==> src/rtl/tlc_multi_phase.sv <==
// Multi-approach traffic-light controller: round-robin actuated green,
// yellow and all-red clearance, min/max green with gap-out, flashing yellow.
module tlc_multi_phase #(
    parameter int NPH       = 4,
    parameter int CW        = 8,
    parameter int GREEN_MIN = 4,
    parameter int GREEN_MAX = 10,
    parameter int YEL_T     = 2,
    parameter int ALLRED_T  = 1,
    localparam int PW = (NPH > 1) ? $clog2(NPH) : 1
) (
    input  logic               clk,
    input  logic               rst,
    input  logic               tick,
    input  logic [NPH-1:0]     req,
    input  logic               flash,
    output logic [2*NPH-1:0]   lights,
    output logic [PW-1:0]      phase,
    output logic [1:0]         state_o,
    output logic [NPH-1:0]     pend
);

    typedef enum logic [1:0] {
        S_ALLRED = 2'b00,
        S_GREEN  = 2'b01,
        S_YELLOW = 2'b10,
        S_FLASH  = 2'b11
    } state_t;

    localparam logic [CW:0] GMIN = (CW+1)'(GREEN_MIN);
    localparam logic [CW:0] GMAX = (CW+1)'(GREEN_MAX);
    localparam logic [CW:0] YT   = (CW+1)'(YEL_T);
    localparam logic [CW:0] ART  = (CW+1)'(ALLRED_T);

    state_t         state, state_nx;
    logic [PW-1:0]  phase_nx, nxt;
    logic [CW-1:0]  timer, timer_nx;
    logic [CW:0]    tcount;
    logic [NPH-1:0] pend_nx, cur, nonred;
    logic           blink, blink_nx;
    logic           other, req_cur;

    assign tcount = (CW+1)'(timer) + (CW+1)'(1);

    always_comb begin
        cur = '0;
        for (int i = 0; i < NPH; i++)
            cur[i] = (phase == PW'(i));
    end

    assign other   = (|(pend & ~cur)) | flash;
    assign req_cur = |(req & cur);

    // Later (smaller k) matches overwrite earlier ones: nearest pending wins.
    always_comb begin
        nxt = (int'(phase) == NPH - 1) ? '0 : phase + 1'b1;
        for (int k = NPH; k >= 1; k--)
            for (int i = 0; i < NPH; i++)
                if (pend[i] && ((int'(phase) + k) % NPH == i))
                    nxt = PW'(i);
    end

    always_comb begin
        state_nx = state;
        phase_nx = phase;
        blink_nx = blink;
        unique case (state)
            S_ALLRED: begin
                if (tick && tcount >= ART) begin
                    if (flash) begin
                        state_nx = S_FLASH;
                        blink_nx = 1'b1;
                    end else begin
                        state_nx = S_GREEN;
                        phase_nx = nxt;
                    end
                end
            end
            S_GREEN: begin
                if (tick && other &&
                    (tcount >= GMAX || (tcount >= GMIN && !req_cur)))
                    state_nx = S_YELLOW;
            end
            S_YELLOW: begin
                if (tick && tcount >= YT)
                    state_nx = S_ALLRED;
            end
            S_FLASH: begin
                // Leaving flash does not wait for the timebase.
                if (!flash) begin
                    state_nx = S_ALLRED;
                    blink_nx = 1'b0;
                end else if (tick) begin
                    blink_nx = ~blink;
                end
            end
        endcase
    end

    always_comb begin
        if (state_nx != state)
            timer_nx = '0;
        else if (tick && timer != '1)
            timer_nx = timer + 1'b1;
        else
            timer_nx = timer;
    end

    assign pend_nx = (pend | req) & ~((state == S_GREEN) ? cur : '0);

    always_ff @(posedge clk or posedge rst) begin
        if (rst) begin
            state <= S_ALLRED;
            phase <= PW'(NPH - 1);
            timer <= '0;
            pend  <= '0;
            blink <= 1'b0;
        end else begin
            state <= state_nx;
            phase <= phase_nx;
            timer <= timer_nx;
            pend  <= pend_nx;
            blink <= blink_nx;
        end
    end

    always_comb begin
        lights = '0;
        for (int i = 0; i < NPH; i++) begin
            if (state == S_FLASH)
                lights[2*i +: 2] = blink ? 2'b01 : 2'b00;
            else if (cur[i] && state == S_GREEN)
                lights[2*i +: 2] = 2'b10;
            else if (cur[i] && state == S_YELLOW)
                lights[2*i +: 2] = 2'b01;
        end
    end

    assign state_o = state;

    always_comb begin
        nonred = '0;
        for (int i = 0; i < NPH; i++)
            nonred[i] = |lights[2*i +: 2];
    end

    // Conflict and green-entry safety checks.
    a_one_lamp: assert property (@(posedge clk) disable iff (rst)
        (state != S_FLASH) |-> $onehot0(nonred));
    a_green_entry: assert property (@(posedge clk) disable iff (rst)
        (state == S_GREEN && $past(state) != S_GREEN)
            |-> $past(state) == S_ALLRED);

endmodule
==> config.mk <==
export PLATFORM = asap7
export DESIGN_NAME = tlc_multi_phase
export DESIGN_NICKNAME = d
export VERILOG_FILES = /design/src/rtl/tlc_multi_phase.sv
export SDC_FILE = /design/constraint.sdc
export NUM_CORES = 1
export LEC_CHECK = 0
export BUFFER_PORTS_ARGS = -buffer_cell BUFx2_ASAP7_75t_R
export CORE_ASPECT_RATIO = 1.4
export CORE_MARGIN = 2
export CORE_UTILIZATION = 61
export CORNER = BC
export DETAILED_ROUTE_END_ITERATION = 10
export PLACE_DENSITY = 0.86
export SYNTH_ARGS = -nofsm -noshare
export SYNTH_HDL_FRONTEND = slang
export SYNTH_SLANG_ARGS = --single-unit
==> constraint.sdc <==
# times in ps, capacitances in fF
create_clock -name clk -period 405 [get_ports clk]
set_input_delay 20.25 -clock clk [delete_from_list [all_inputs] [get_ports clk]]
set_output_delay 20.25 -clock clk [all_outputs]
set_load 2 [all_outputs]
### Yosys cells after proc, flatten, opt, wreduce, memory -nomap -nowiden

Cells that the tools add are included.

| operators by class | value |
|---|---|
| reductions and logical operators | 48 |
| bitwise operators | 13 |
| muxes and demuxes | 44 |
| order comparisons | 4 |
| equal/unequal tests | 24 |
| $add $sub $neg | 7 |

Operators with widths:

| cell | number |
|---|---|
| 32-bit zero test | 4 |
| 2-bit two-way mux | 30 |
| 1-bit logical AND | 30 |
| 3-bit == test, second input constant | 8 |
| 8-bit two-way mux | 2 |
| 4-bit AND | 3 |
| 3-bit by 2-bit == test with 1-bit output, second input constant | 4 |
| 8-bit by 1-bit adder with 9-bit output, second input constant | 1 |
| 9-bit by 1-bit greater-or-equal comparator with 1-bit output, second input constant | 1 |
| 9-bit by 2-bit greater-or-equal comparator with 1-bit output, second input constant | 1 |
| 9-bit by 3-bit greater-or-equal comparator with 1-bit output, second input constant | 1 |
| 9-bit by 4-bit greater-or-equal comparator with 1-bit output, second input constant | 1 |
| 1-bit two-way mux | 9 |
| 8-bit by 1-bit adder with 8-bit output, second input constant | 1 |
| 2-bit == test, second input constant | 4 |
| 8-bit != test, second input constant | 1 |
| 4-bit inverter | 2 |
| 2-bit case mux with 4 select lines | 1 |
| 2-bit OR reduction | 4 |
| 4-bit OR reduction | 2 |
| 2-bit by 1-bit adder with 2-bit output, second input constant | 3 |
| 2-bit by 1-bit == test with 1-bit output, second input constant | 3 |
| 2-bit adder, second input constant | 2 |
| 1-bit AND, first input constant | 4 |
| other kinds (14) | 18 |

| word-level totals | value |
|---|---|
| logic and storage cells | 145 |
| register bits | 17 |
| input port bits | 8 |

### Longest topological paths before layout

Gate-level depths: netlist of the first run.

| logic depth | value |
|---|---|
| depth in word-level cells | 21 |
| mapped depth | 6 |
| depth with buffers taken out | 5 |

### Worst setup path after synthesis of the first run

OpenSTA, ideal clock, no wires.

| timing path | value |
|---|---|
| path kind | reg-to-reg |
| start point | reg timer[2] |
| end point | reg timer[5] |
| required time | 390.3 ps |
| clock period less this slack | 188.3 ps |
| setup time | 14.7 ps |
| data arrival time | 173.6 ps |
| stages on the path, launching flop included | 7 |
| slack | 216.7 ps |
| path buffers | 1 |
| path through | DFFASRHQNx1 > OR4x1 > BUFx6f > OA31x2 > AND3x1 > XNOR2x2 > OA21x2 |

| between the ends | value |
|---|---|
| word-level cells in the longest chain between the ends | 9 |
| elaborated cells between the ends (all ways) | 21 |

RTL lines:

| what | RTL line | RTL |
|---|---|---|
| from (decl) | 37 | `logic [CW-1:0] timer, timer_nx;` |
| from (signal assigned) | 121 | `timer <= timer_nx;` |
| 8-bit by 1-bit adder with 9-bit output | 43 | `assign tcount = (CW+1)'(timer) + (CW+1)'(1);` |
| 9-bit by 3-bit greater-or-equal comparator with 1-bit output | 81 | `(tcount >= GMAX \|\| (tcount >= GMIN && !req_cur)))` |
| 1-bit logical AND | 81 |  |
| 1-bit logical OR | 81 |  |
| 1-bit logical AND | 80 | `if (tick && other &&` |
| 2-bit two-way mux | 80 |  |
| 2-bit case mux with 4 select lines | 67 | `unique case (state)` |
| 2-bit != test | 101 | `if (state_nx != state)` |
| 8-bit two-way mux / 2-bit nonzero test (equally long branches) | -- |  |

Several ways; a longest one is shown, not always the timed one. The select of a mux whose other input is x is not followed.
A chain may end at the register's enable or synchronous reset.

### Worst setup path after layout of the first run

| timing path | value |
|---|---|
| start point | reg state[0], in the netlist state_o[0] |
| end point | out lights[7] |

| between the ends | value |
|---|---|
| word-level cells in the longest chain between the ends | 4 |
| elaborated cells between the ends (all ways) | 5 |

RTL lines:

| what | RTL line | RTL |
|---|---|---|
| from (decl) | 35 | `state_t state, state_nx;` |
| from (signal assigned) | 119 | `state <= state_nx;` |
| 2-bit by 1-bit == test with 1-bit output | 132 | `else if (cur[i] && state == S_GREEN)` |
| 1-bit logical AND | 132 |  |
| 2-bit two-way mux | 132 |  |
| 2-bit two-way mux * | 130 | `if (state == S_FLASH)` |
| to (decl) | 17 | `output logic [2*NPH-1:0] lights,` |

Mark *: on every way between the ends. The rest lies on a longest branch, timed or not.

==> results.ini, run 1 <==
[drt]
detail_route.wl_per_cell_um = 1.65
drt_iter0_markers = 14
total_number_of_vias = 1535
via_per_inst = 6.45
m4RoutedLength_um = 41
detailedRoute.firstPassIterationCount = 2
ant_nets = 0
routed-wl-m3_um = 210
total_length_of_routed_wires_um = 393
post-route-drc-count = 0
route.layer.m2.wl_um = 135

[logic_synthesis]
yosysMostFrequentCell = INVx1_ASAP7_75t_R
postSynth.asyncResetShare_pct = 100
synth_common_cells = INVx1_ASAP7_75t_R (20), AND2x2_ASAP7_75t_R (18), DFFASRHQNx1_ASAP7_75t_R (17)
post_synth_instance_area_um2 = 19.4
synth.yosys.warnings = 1
ys_types = 33
netlist.top_cell.by_area = DFFASRHQNx1_ASAP7_75t_R
synth.top_cell.area_share_pct = 33.2
synth.area.top_cells = DFFASRHQNx1_ASAP7_75t_R (33%), AND2x2_ASAP7_75t_R (8.1%), OA21x2_ASAP7_75t_R (7.9%)
syn_inst = 151
syn_area_per_cell_um2 = 0.129
flop_and_latch_count_out_of_synthesis = 17
synth-seq-area-share_pct = 33.2
ys.flop_type = DFFASRHQNx1_ASAP7_75t_R

[finish]
final-instance-count-excl-fill = 238
nets = 199
layout.cell_area.non_filler_um2 = 23.2
area.growth.synth_to_final_pct = 19.5
antenna_cells_inserted = 0
nFillCells = 160
layout-drive-gt1-share_pct = 43.7

[sta]
final.period_utilization_pct = 55.9
timing.clock.skew_ps = 3.02
hold_violations = 0
final_sum_of_negative_setup_slack_ps = 0
min_period_ps = 226
least_margin_pin_slew_ps = 107
slew-limit-headroom_pct = 66.6
fmax_mhz = 4420
setup_violations = 0
rsz0062_at_grt = false
final_max_slew_viol_count = 0

[global_routing]
overall_fraction_of_global_route_tracks_in_use_pct = 5.17
maximum_number_of_pins_on_one_net_before_global_route_repair = 18
overflow = 0
wire_length_of_the_first_global_routing_pass_um = 637
grt_pass1_vias = 1388

[setup_path]
critical_path_required_ps = 385
critPathCaptureType = output pin
worstPathArrival_ps = 206
crit_path_cell_trace = INVx1 -> AND2x2 -> NAND2x1 -> INVx1 -> BUFx2
path_delay_family = flip-flops
critical_path.most_common_cell = INVx1_ASAP7_75t_R
crit_path_start_kind = register
cp_slowest_stage_delay_ps = 78
cp.buffers_inverters = 3
timing.critical_path.slowest_stage_cell = DFFASRHQNx1_ASAP7_75t_R
timing.setup.critical_path_class = reg -> out
critical_path.max_fanout = 14

[clock_network]
cts_root_buffer = BUFx2_ASAP7_75t_R
cts.htree.levels = 1
tritoncts = done
clk_pin_slew_worst_paths_ps = 24
clock_sink_count = 17
worstSkewPairLatency_ps = 33
clk_path_buf_depth = 2
cts_inserted_buffers = 3

[die]
initial_core_util_pct = 63.8
placement_rows = 24
ioPinCount = 24
floorplan.die.width_um = 8.77
fp.dieArea_um2 = 93.6
fp.dieH_um = 10.7
core_area_um2 = 30.4

[place]
port-buffer-count = 23
place_congestion = 0.535
instance_count_after_placement_with_tap_cells_included = 232
dpl.hpwl_um = 322
dpl-instance-area_um2 = 22.6

[power]
power.leakage_uw = 0.0124
irDropWorstVdd_v = 0.00555
pwr_per_cell_area_nw_per_um2 = 18500

[run]
number_of_max_cap_violations = 0

[hold_path]
min-delay-path-class = in -> reg

[outcome]
run_status = finished clean

[path summary, 6_finish.rpt]
kind	from	to	slack [ps]	cells past startpoint
worst min-delay path	req[3]	pend[3]	2	2
max in group asynchronous	rst	phase[0]	352	2
worst min register to register	pend[1]	pend[1]	48	1
worst max-delay path	state_o[0]	lights[7]	179	5
min in group asynchronous	rst	pend[3]	8	2
worst max register to register	state_o[0]	timer[1]	197	4
[layout by cell type, fill, tap and decap left out, types with 4 or more instances in the layout]
| master | instances |
|---|---|
| AND2x2_ASAP7_75t_R | 18 |
| AND3x1_ASAP7_75t_R | 7 |
| AO21x1_ASAP7_75t_R | 12 |
| BUFx2_ASAP7_75t_R | 28 |
| DFFASRHQNx1_ASAP7_75t_R | 17 |
| INVx1_ASAP7_75t_R | 20 |
| NAND2x1_ASAP7_75t_R | 8 |
| NOR2x1_ASAP7_75t_R | 6 |
| OA21x2_ASAP7_75t_R | 15 |
| OR2x2_ASAP7_75t_R | 4 |
| TIEHIx1_ASAP7_75t_R | 17 |
| XNOR2x2_ASAP7_75t_R | 4 |
[metal layers]
layer | global-route usage, % | vias up | share of wire [%]
M1 | - | 577 | -
M2 | 10.5 | 837 | 34
M3 | 11.6 | 110 | 53
M4 | 1.65 | 11 | 10
M5 | 1.11 | 0 | 1.5
M6 | 0 | 0 | 0
M7 | 0 | - | 0
[registers in the layout, summed over array words and instances (netlist names)]
| name | flops |
|---|---|
| pend | 4 |
| timer | 8 |
| phase | 2 |
| state_o | 2 |
| blink | 1 |
[through the flow]
stage / total power, uW / setup slack (ps) / hold WS (ps) / util (%)
2_1_floorplan: 340 / 217 / 21.2 / -
3_3_place_gp: 379 / 205 / 35.0 / 74.3
3_5_place_dp: 382 / 201 / 35.5 / 74.3
4_1_cts: 429 / 181 / 1.51 / 76.2
5_1_grt: 443 / 173 / 0.966 / 76.2
6_report: 430 / 179 / 2.34 / 76.2
[what timing repair did]
item / in CTS / in global routing
hold endpoints to repair: 2 / 0
hold buffers: 2 / 0
resized for setup: 0 / 0
setup buffers: 0 / 0
[cell type report]
cell class | count | area (um^2) | share of cell area [%]
inverters | 22 | 1.02 | 4.40
repair buffers | 25 | 1.82 | 7.85
flip-flops and latches | 17 | 6.44 | 27.8
clock buffers | 4 | 0.452 | 1.95
well taps | 48 | 1.40 | 6.03
multi-input cells | 105 | 11.3 | 48.8
tie cells | 17 | 0.744 | 3.20
[report_power, final]
part           internal (uW)  switching [uW]
Sequential              85.3            47.7
Clock                   26.7            20.6
Combinational            134             115
Total                    246             184
[logic make-up (layout without fill, tap and decap cells)]
| logic type | count (synthesis) | after routing | synth area share [%] |
|---|---|---|---|
| AO/OA/AOI/OAI | 49 | 49 | 31.1 |
| AND/OR/NAND/NOR | 52 | 52 | 23.9 |
| other | 1 | 17 | 0.225 |
| flip-flops | 17 | 17 | 33.2 |
| XOR/XNOR | 4 | 4 | 3.30 |
| buffers and inverters | 28 | 51 | 8.26 |
[worst register-to-register path, stage by stage, from the launching register on]
cell	delay [ps]
DFFASRHQNx1_ASAP7_75t_R	77
INVx1_ASAP7_75t_R	33
AND2x2_ASAP7_75t_R	27
AND3x1_ASAP7_75t_R	34
OA21x2_ASAP7_75t_R	24
Note: power is estimated with default switching activity, not from simulation.
==> run 2: changes to the inputs <==
--- a/config.mk
+++ b/config.mk
@@ -5,13 +5,14 @@
 export SDC_FILE = /design/constraint.sdc
 export NUM_CORES = 1
 export LEC_CHECK = 0
+export ABC_AREA = 1
 export BUFFER_PORTS_ARGS = -buffer_cell BUFx2_ASAP7_75t_R
 export CORE_ASPECT_RATIO = 1.4
 export CORE_MARGIN = 2
-export CORE_UTILIZATION = 61
+export CORE_UTILIZATION = 57
 export CORNER = BC
 export DETAILED_ROUTE_END_ITERATION = 10
-export PLACE_DENSITY = 0.86
+export PLACE_DENSITY = 0.81
 export SYNTH_ARGS = -nofsm -noshare
 export SYNTH_HDL_FRONTEND = slang
 export SYNTH_SLANG_ARGS = --single-unit
==> constraint.sdc (replaced) <==
# times in ps, capacitances in fF
create_clock -name clk -period 220 [get_ports clk]
set_input_delay 11 -clock clk [delete_from_list [all_inputs] [get_ports clk]]
set_output_delay 11 -clock clk [all_outputs]
set_load 2 [all_outputs]
==> run 2 against run 1 <==
The flow now finishes with violations (negative setup slack). Worst setup slack got worse by 200 ps. Via count increased by 14%. First-iteration DRC count increased by 7.1%. Critical endpoint is now timer[6].
==> results.ini, run 2 <==
[outcome]
run_status = finished with violations
violations_in_the_final_reports = negative setup slack

[logic_synthesis]
flop_and_latch_count_out_of_synthesis = 17
synth.area.top_cells = DFFASRHQNx1_ASAP7_75t_R (31%), NOR2x1_ASAP7_75t_R (13%), AO21x1_ASAP7_75t_R (6.7%)
ys.flop_type = DFFASRHQNx1_ASAP7_75t_R
yosysMostFrequentCell = NOR2x1_ASAP7_75t_R
syn_area_per_cell_um2 = 0.119
ys_types = 26
postSynth.asyncResetShare_pct = 100
post_synth_instance_area_um2 = 20.9
synth-seq-area-share_pct = 30.8
syn_inst = 176
synth.top_cell.area_share_pct = 30.8
synth_common_cells = NOR2x1_ASAP7_75t_R (31), INVx1_ASAP7_75t_R (30), DFFASRHQNx1_ASAP7_75t_R (17)
synth.yosys.warnings = 1
netlist.top_cell.by_area = DFFASRHQNx1_ASAP7_75t_R

[sta]
final.setup.worst_slack_ps = -20.9
least_margin_pin_slew_ps = 109
final_max_slew_viol_count = 0
final.period_utilization_pct = 110
rsz0062_at_grt = true
timing.clock.skew_ps = 3.00
fin_worst_hold_slack_ps = 0.515
hold_violations = 0
min_period_ps = 241
fmax_mhz = 4150
setup_violations = 8
slew-limit-headroom_pct = 66.1

[power]
pwr_per_cell_area_nw_per_um2 = 35700
power.leakage_uw = 0.0164
power.share.clock_pct = 6.2
power.total_uw = 1000
share_seq_of_total_power_pct = 22.2
internal_power_uw = 531
irDropWorstVdd_v = 0.0123
comb_power_share_pct = 71.6
netSwitchingPower_uw = 472
p_sw_share_pct = 47.0

[place]
port-buffer-count = 23
dpl.hpwl_um = 371
place_congestion = 0.516

[finish]
nets = 262
leading_registers_by_flop_count = timer x8, pend x4
layout-drive-gt1-share_pct = 38.7
antenna_cells_inserted = 0
registers.top_by_ff_count = timer
most_used_cells_in_the_layout_excluding_fill_and_tap_cells = BUFx2_ASAP7_75t_R (35), NOR2x1_ASAP7_75t_R (31), BUFx3_ASAP7_75t_R (29)
area.growth.synth_to_final_pct = 34.3
commonest_non_fill_non_tap_cell_in_the_layout = BUFx2_ASAP7_75t_R
largest_reg_flops = 8

[die]
fp.dieArea_um2 = 102
core_area_um2 = 33.9
ioPinCount = 24
initial_core_util_pct = 61.6
placement_rows = 25
fp.dieH_um = 11.2
floorplan.die.width_um = 9.12

[drt]
detailedRoute.firstPassIterationCount = 3
detail_route.wl_per_cell_um = 1.50
ant_nets = 0
total_length_of_routed_wires_um = 456
via_per_inst = 5.75
drt_iter0_markers = 15
total_number_of_vias = 1743
post-route-drc-count = 0

[setup_path]
critPathCaptureType = register
timing.reg2reg.setup_slack_ps = -21
critical_path.max_fanout = 8
worst_r2r_path_depth = 11
timing.setup.critical_path_class = reg -> reg
crit_path_start_kind = register
critical_path_required_ps = 241
worstPathArrival_ps = 262

[clock_network]
cts_inserted_buffers = 3
worstSkewPairLatency_ps = 34
clk_path_buf_depth = 2
tritoncts = done
clock_sink_count = 17
cts.htree.levels = 1
clk_pin_slew_worst_paths_ps = 23
cts_root_buffer = BUFx2_ASAP7_75t_R

[global_routing]
wire_length_of_the_first_global_routing_pass_um = 740
overall_fraction_of_global_route_tracks_in_use_pct = 5.62
grt_pass1_vias = 1696
maximum_number_of_pins_on_one_net_before_global_route_repair = 18
overflow = 0

[run]
number_of_max_cap_violations = 0

[hold_path]
hold_path_depth = 4
min-delay-path-class = in -> reg

-- run 2: worst paths after layout --
check | start | to
max | timer[2] | timer[6]
min | req[2] | pend[2]
max reg2reg | timer[2] | timer[6]
min reg2reg | blink | blink
max in group asynchronous | rst | phase[1]
min in group asynchronous | rst | pend[0]
-- run 2: layout make-up --
cell class,instances,area (um^2)
Clock buffer,4,0.292
Fill cell,162,5.85
Inverter,32,1.46
Multi-Input combinational cell,121,12.6
Sequential cell,17,6.44
Tap cell,50,1.46
Tie cell,17,0.744
Timing Repair Buffer,62,5.09
-- run 2: routing by layer --
layer	global-route usage, %	wire length (um)	share of wire [%]
M5	1.92	19	4.2
M2	10.4	141	31
M6	0	0	0
M3	13.1	262	57
M7	0	0	0
M4	1.24	32	7.0
-- run 2: cells by family after synthesis --
family	count (synthesis)	share of synthesized area (%)
other cells	1	0.209
buf+inv	37	9.70
xor+xnor	6	4.61
compound gates	46	23.7
flops	17	30.8
simple gates	69	31.0
-- run 2: power groups by stage --
stage               clock (uW)  combinational [uW]  sequential, uW
floorplan                    0                 507             227
global placement             0                 700             226
detailed placement           0                 708             227
CTS                       61.9                 722             223
global route              65.6                 745             227
finish                    62.3                 717             223
-- run 2: repair_timing --
| item | 4_1_cts | 5_1_grt |
|---|---|---|
| setup buffers | 3 | 2 |
| gates resized for setup | 2 | 0 |
| pin swaps | 5 | 5 |
| hold buffers | 6 | 2 |
| endpoints found under the hold margin | 4 | 2 |
| endpoints found under the setup margin | 8 | 10 |
-- run 2: stage by stage --
stage                     setup TNS [ps]  util [%]  instance area, um^2  std cells  setup WS, ps
after floorplan                     -130         -                 21.6        192         -16.3
after global placement              -109      78.8                 26.7        288         -13.9
after detailed placement            -130      78.8                 26.7        288         -17.0
after CTS                           -134      82.3                 27.9        301         -17.9
after global routing                -217      82.8                 28.1        303         -28.5
final                               -161      82.8                 28.1        303         -20.9
-- run 2: critical path: stages (launching register included) --
cell and delay, ps:
DFFASRHQNx1_ASAP7_75t_R 54, NOR2x2_ASAP7_75t_R 22, NAND3x2_ASAP7_75t_R 19, XOR2x2_ASAP7_75t_R 31, INVx2_ASAP7_75t_R 8, NOR2x1_ASAP7_75t_R 9, NAND2x1_ASAP7_75t_R 8, OAI21x1_ASAP7_75t_R 11
AOI21x1_ASAP7_75t_R 10, AOI21x1_ASAP7_75t_R 13, OAI21x1_ASAP7_75t_R 27, NOR2x1_ASAP7_75t_R 13
==> run 3: changes to the inputs <==
--- a/config.mk
+++ b/config.mk
@@ -12,6 +12,7 @@
 export CORE_UTILIZATION = 57
 export CORNER = BC
 export DETAILED_ROUTE_END_ITERATION = 10
+export HOLD_SLACK_MARGIN = 6.0
 export PLACE_DENSITY = 0.81
 export SYNTH_ARGS = -nofsm -noshare
 export SYNTH_HDL_FRONTEND = slang
==> run 3 against run 2 <==
The run still ends with negative setup slack unresolved. Largest cell class unchanged. Final area up 0.26%. Largest power group unchanged. Wire length increased by 0.66%. Fmax about the same. Sequential cell count stayed put. Sequential power about the same. Clock power fell by 0.8%.
==> results.ini, run 3 (synthesis gave the netlist of run 2 again) <==
[outcome]
run_status = finished with violations
violations_in_the_final_reports = negative setup slack

[sta]
fmax_mhz = 4150
slew-limit-headroom_pct = 66.2
fin_worst_hold_slack_ps = 9.52
least_margin_pin_slew_ps = 108
timing.clock.skew_ps = 2.93
final_sum_of_negative_setup_slack_ps = -162
final.setup.worst_slack_ps = -21.0
final.period_utilization_pct = 110
hold_violations = 0
final_max_slew_viol_count = 0
min_period_ps = 241
setup_violations = 8
rsz0062_at_grt = true

[setup_path]
timing.critical_path.slowest_stage_cell = DFFASRHQNx1_ASAP7_75t_R
worstPathArrival_ps = 262
worst_r2r_endpoint = timer[6]
worstSetupStartpoint = timer[2]
cp_slowest_stage_delay_ps = 54
timing.setup.critical_path_class = reg -> reg
critPathCaptureType = register
critical_path_required_ps = 241
crit-reg2reg-launch = timer[2]
worst_setup_path_endpoint = timer[6]
critical_path.max_fanout = 8
crit_path_start_kind = register
worst_r2r_path_depth = 11
timing.reg2reg.setup_slack_ps = -21
crit_path_cell_trace = NOR2x2 -> NAND3x2 -> XOR2x2 -> INVx2 -> NOR2x1 -> NAND2x1 -> OAI21x1 -> AOI21x1 -> AOI21x1 -> OAI21x1 -> NOR2x1

[clock_network]
clk_path_buf_depth = 2
clock_sink_count = 17
worstSkewPairLatency_ps = 34
tritoncts = done
cts_inserted_buffers = 3
clk_pin_slew_worst_paths_ps = 23
cts.htree.levels = 1
cts_root_buffer = BUFx2_ASAP7_75t_R

[finish]
final_core_util_pct = 83.0
antenna_cells_inserted = 0
leading_registers_by_flop_count = timer x8, pend x4
layout-drive-gt1-share_pct = 39.0
area.growth.synth_to_final_pct = 34.6
nets = 263
commonest_non_fill_non_tap_cell_in_the_layout = BUFx2_ASAP7_75t_R
most_used_cells_in_the_layout_excluding_fill_and_tap_cells = BUFx2_ASAP7_75t_R (36), NOR2x1_ASAP7_75t_R (31), BUFx3_ASAP7_75t_R (29)
registers.top_by_ff_count = timer
largest_reg_flops = 8
nFillCells = 156

[place]
dpl.hpwl_um = 371
port-buffer-count = 23
place_congestion = 0.516
pre_cts_slack_ps = -17.0

[hold_path]
min-delay-path-class = in -> reg

[power]
irDropWorstVdd_v = 0.0124
pwr_per_cell_area_nw_per_um2 = 35600
power.leakage_uw = 0.0164
power.total_uw = 1000

[die]
placement_rows = 25
fp.dieH_um = 11.2
fp.dieArea_um2 = 102
initial_core_util_pct = 61.6
floorplan.die.width_um = 9.12
core_area_um2 = 33.9
ioPinCount = 24

[drt]
total_length_of_routed_wires_um = 459
ant_nets = 0
total_number_of_vias = 1774
drt_iter0_markers = 20
post-route-drc-count = 0
detail_route.wl_per_cell_um = 1.51
via_per_inst = 5.84
detailedRoute.firstPassIterationCount = 2

[global_routing]
maximum_number_of_pins_on_one_net_before_global_route_repair = 18
wire_length_of_the_first_global_routing_pass_um = 751
overflow = 0
overall_fraction_of_global_route_tracks_in_use_pct = 5.69
grt_pass1_vias = 1720

[run]
number_of_max_cap_violations = 0

run 3: final cells by class:
| type | count | area [um^2] | share of cell area [%] |
|---|---|---|---|
| clock buffers | 4 | 0.292 | 1.04 |
| multi-input cells | 121 | 12.6 | 44.7 |
| inverters | 32 | 1.46 | 5.18 |
| tie cells | 17 | 0.744 | 2.64 |
| flip-flops and latches | 17 | 6.44 | 22.9 |
| repair buffers | 63 | 5.16 | 18.4 |
| well taps | 50 | 1.46 | 5.18 |
run 3: worst max-delay path: cells and delay by family (launching register included):
family | cells | cell delay (ps)
buffers and inverters | 1 | 8
and+or+nand+nor | 5 | 70
AOI/OAI and AO/OA | 4 | 61
DFF | 1 | 54
xor gates and xnor gates | 1 | 31
run 3: per-layer routing:
layer	global-route usage [%]	up-vias	routed length [um]
M1	-	696	-
M2	10.4	950	138
M3	13.3	102	261
M4	1.24	26	36
M5	2.08	0	23
M6	0	0	0
M7	0	-	0
run 3: how the worst min path moves through the flow:
stage	cells after the start	start	endpoint	slack, ps
after floorplan	2	req[0]	pend[0]	12
after global placement	3	req[3]	pend[3]	25
after detailed placement	3	req[3]	pend[3]	26
after CTS	3	tick	blink	8
after global routing	3	tick	blink	10
final	3	tick	blink	10
run 3: per-stage QoR:
stage | std cells | cell area, um^2
finish | 304 | 28.1
global route | 304 | 28.1
CTS | 304 | 28.1
detailed placement | 288 | 26.7
global placement | 288 | 26.7
floorplan | 192 | 21.6
run 3: repair_timing:
item | 4_1_cts | 5_1_grt
pin swaps | 5 | 5
resized for setup | 2 | 0
setup buffers | 3 | 2
hold buffers | 9 | 0
hold endpoints to repair | 19 | 0
setup endpoints to repair | 8 | 10
run 3: report_power, final:
part	internal, uW	switching (uW)	total (uW)
clock network	24.3	37.5	61.8
registers	173	49.9	223
logic	334	384	717
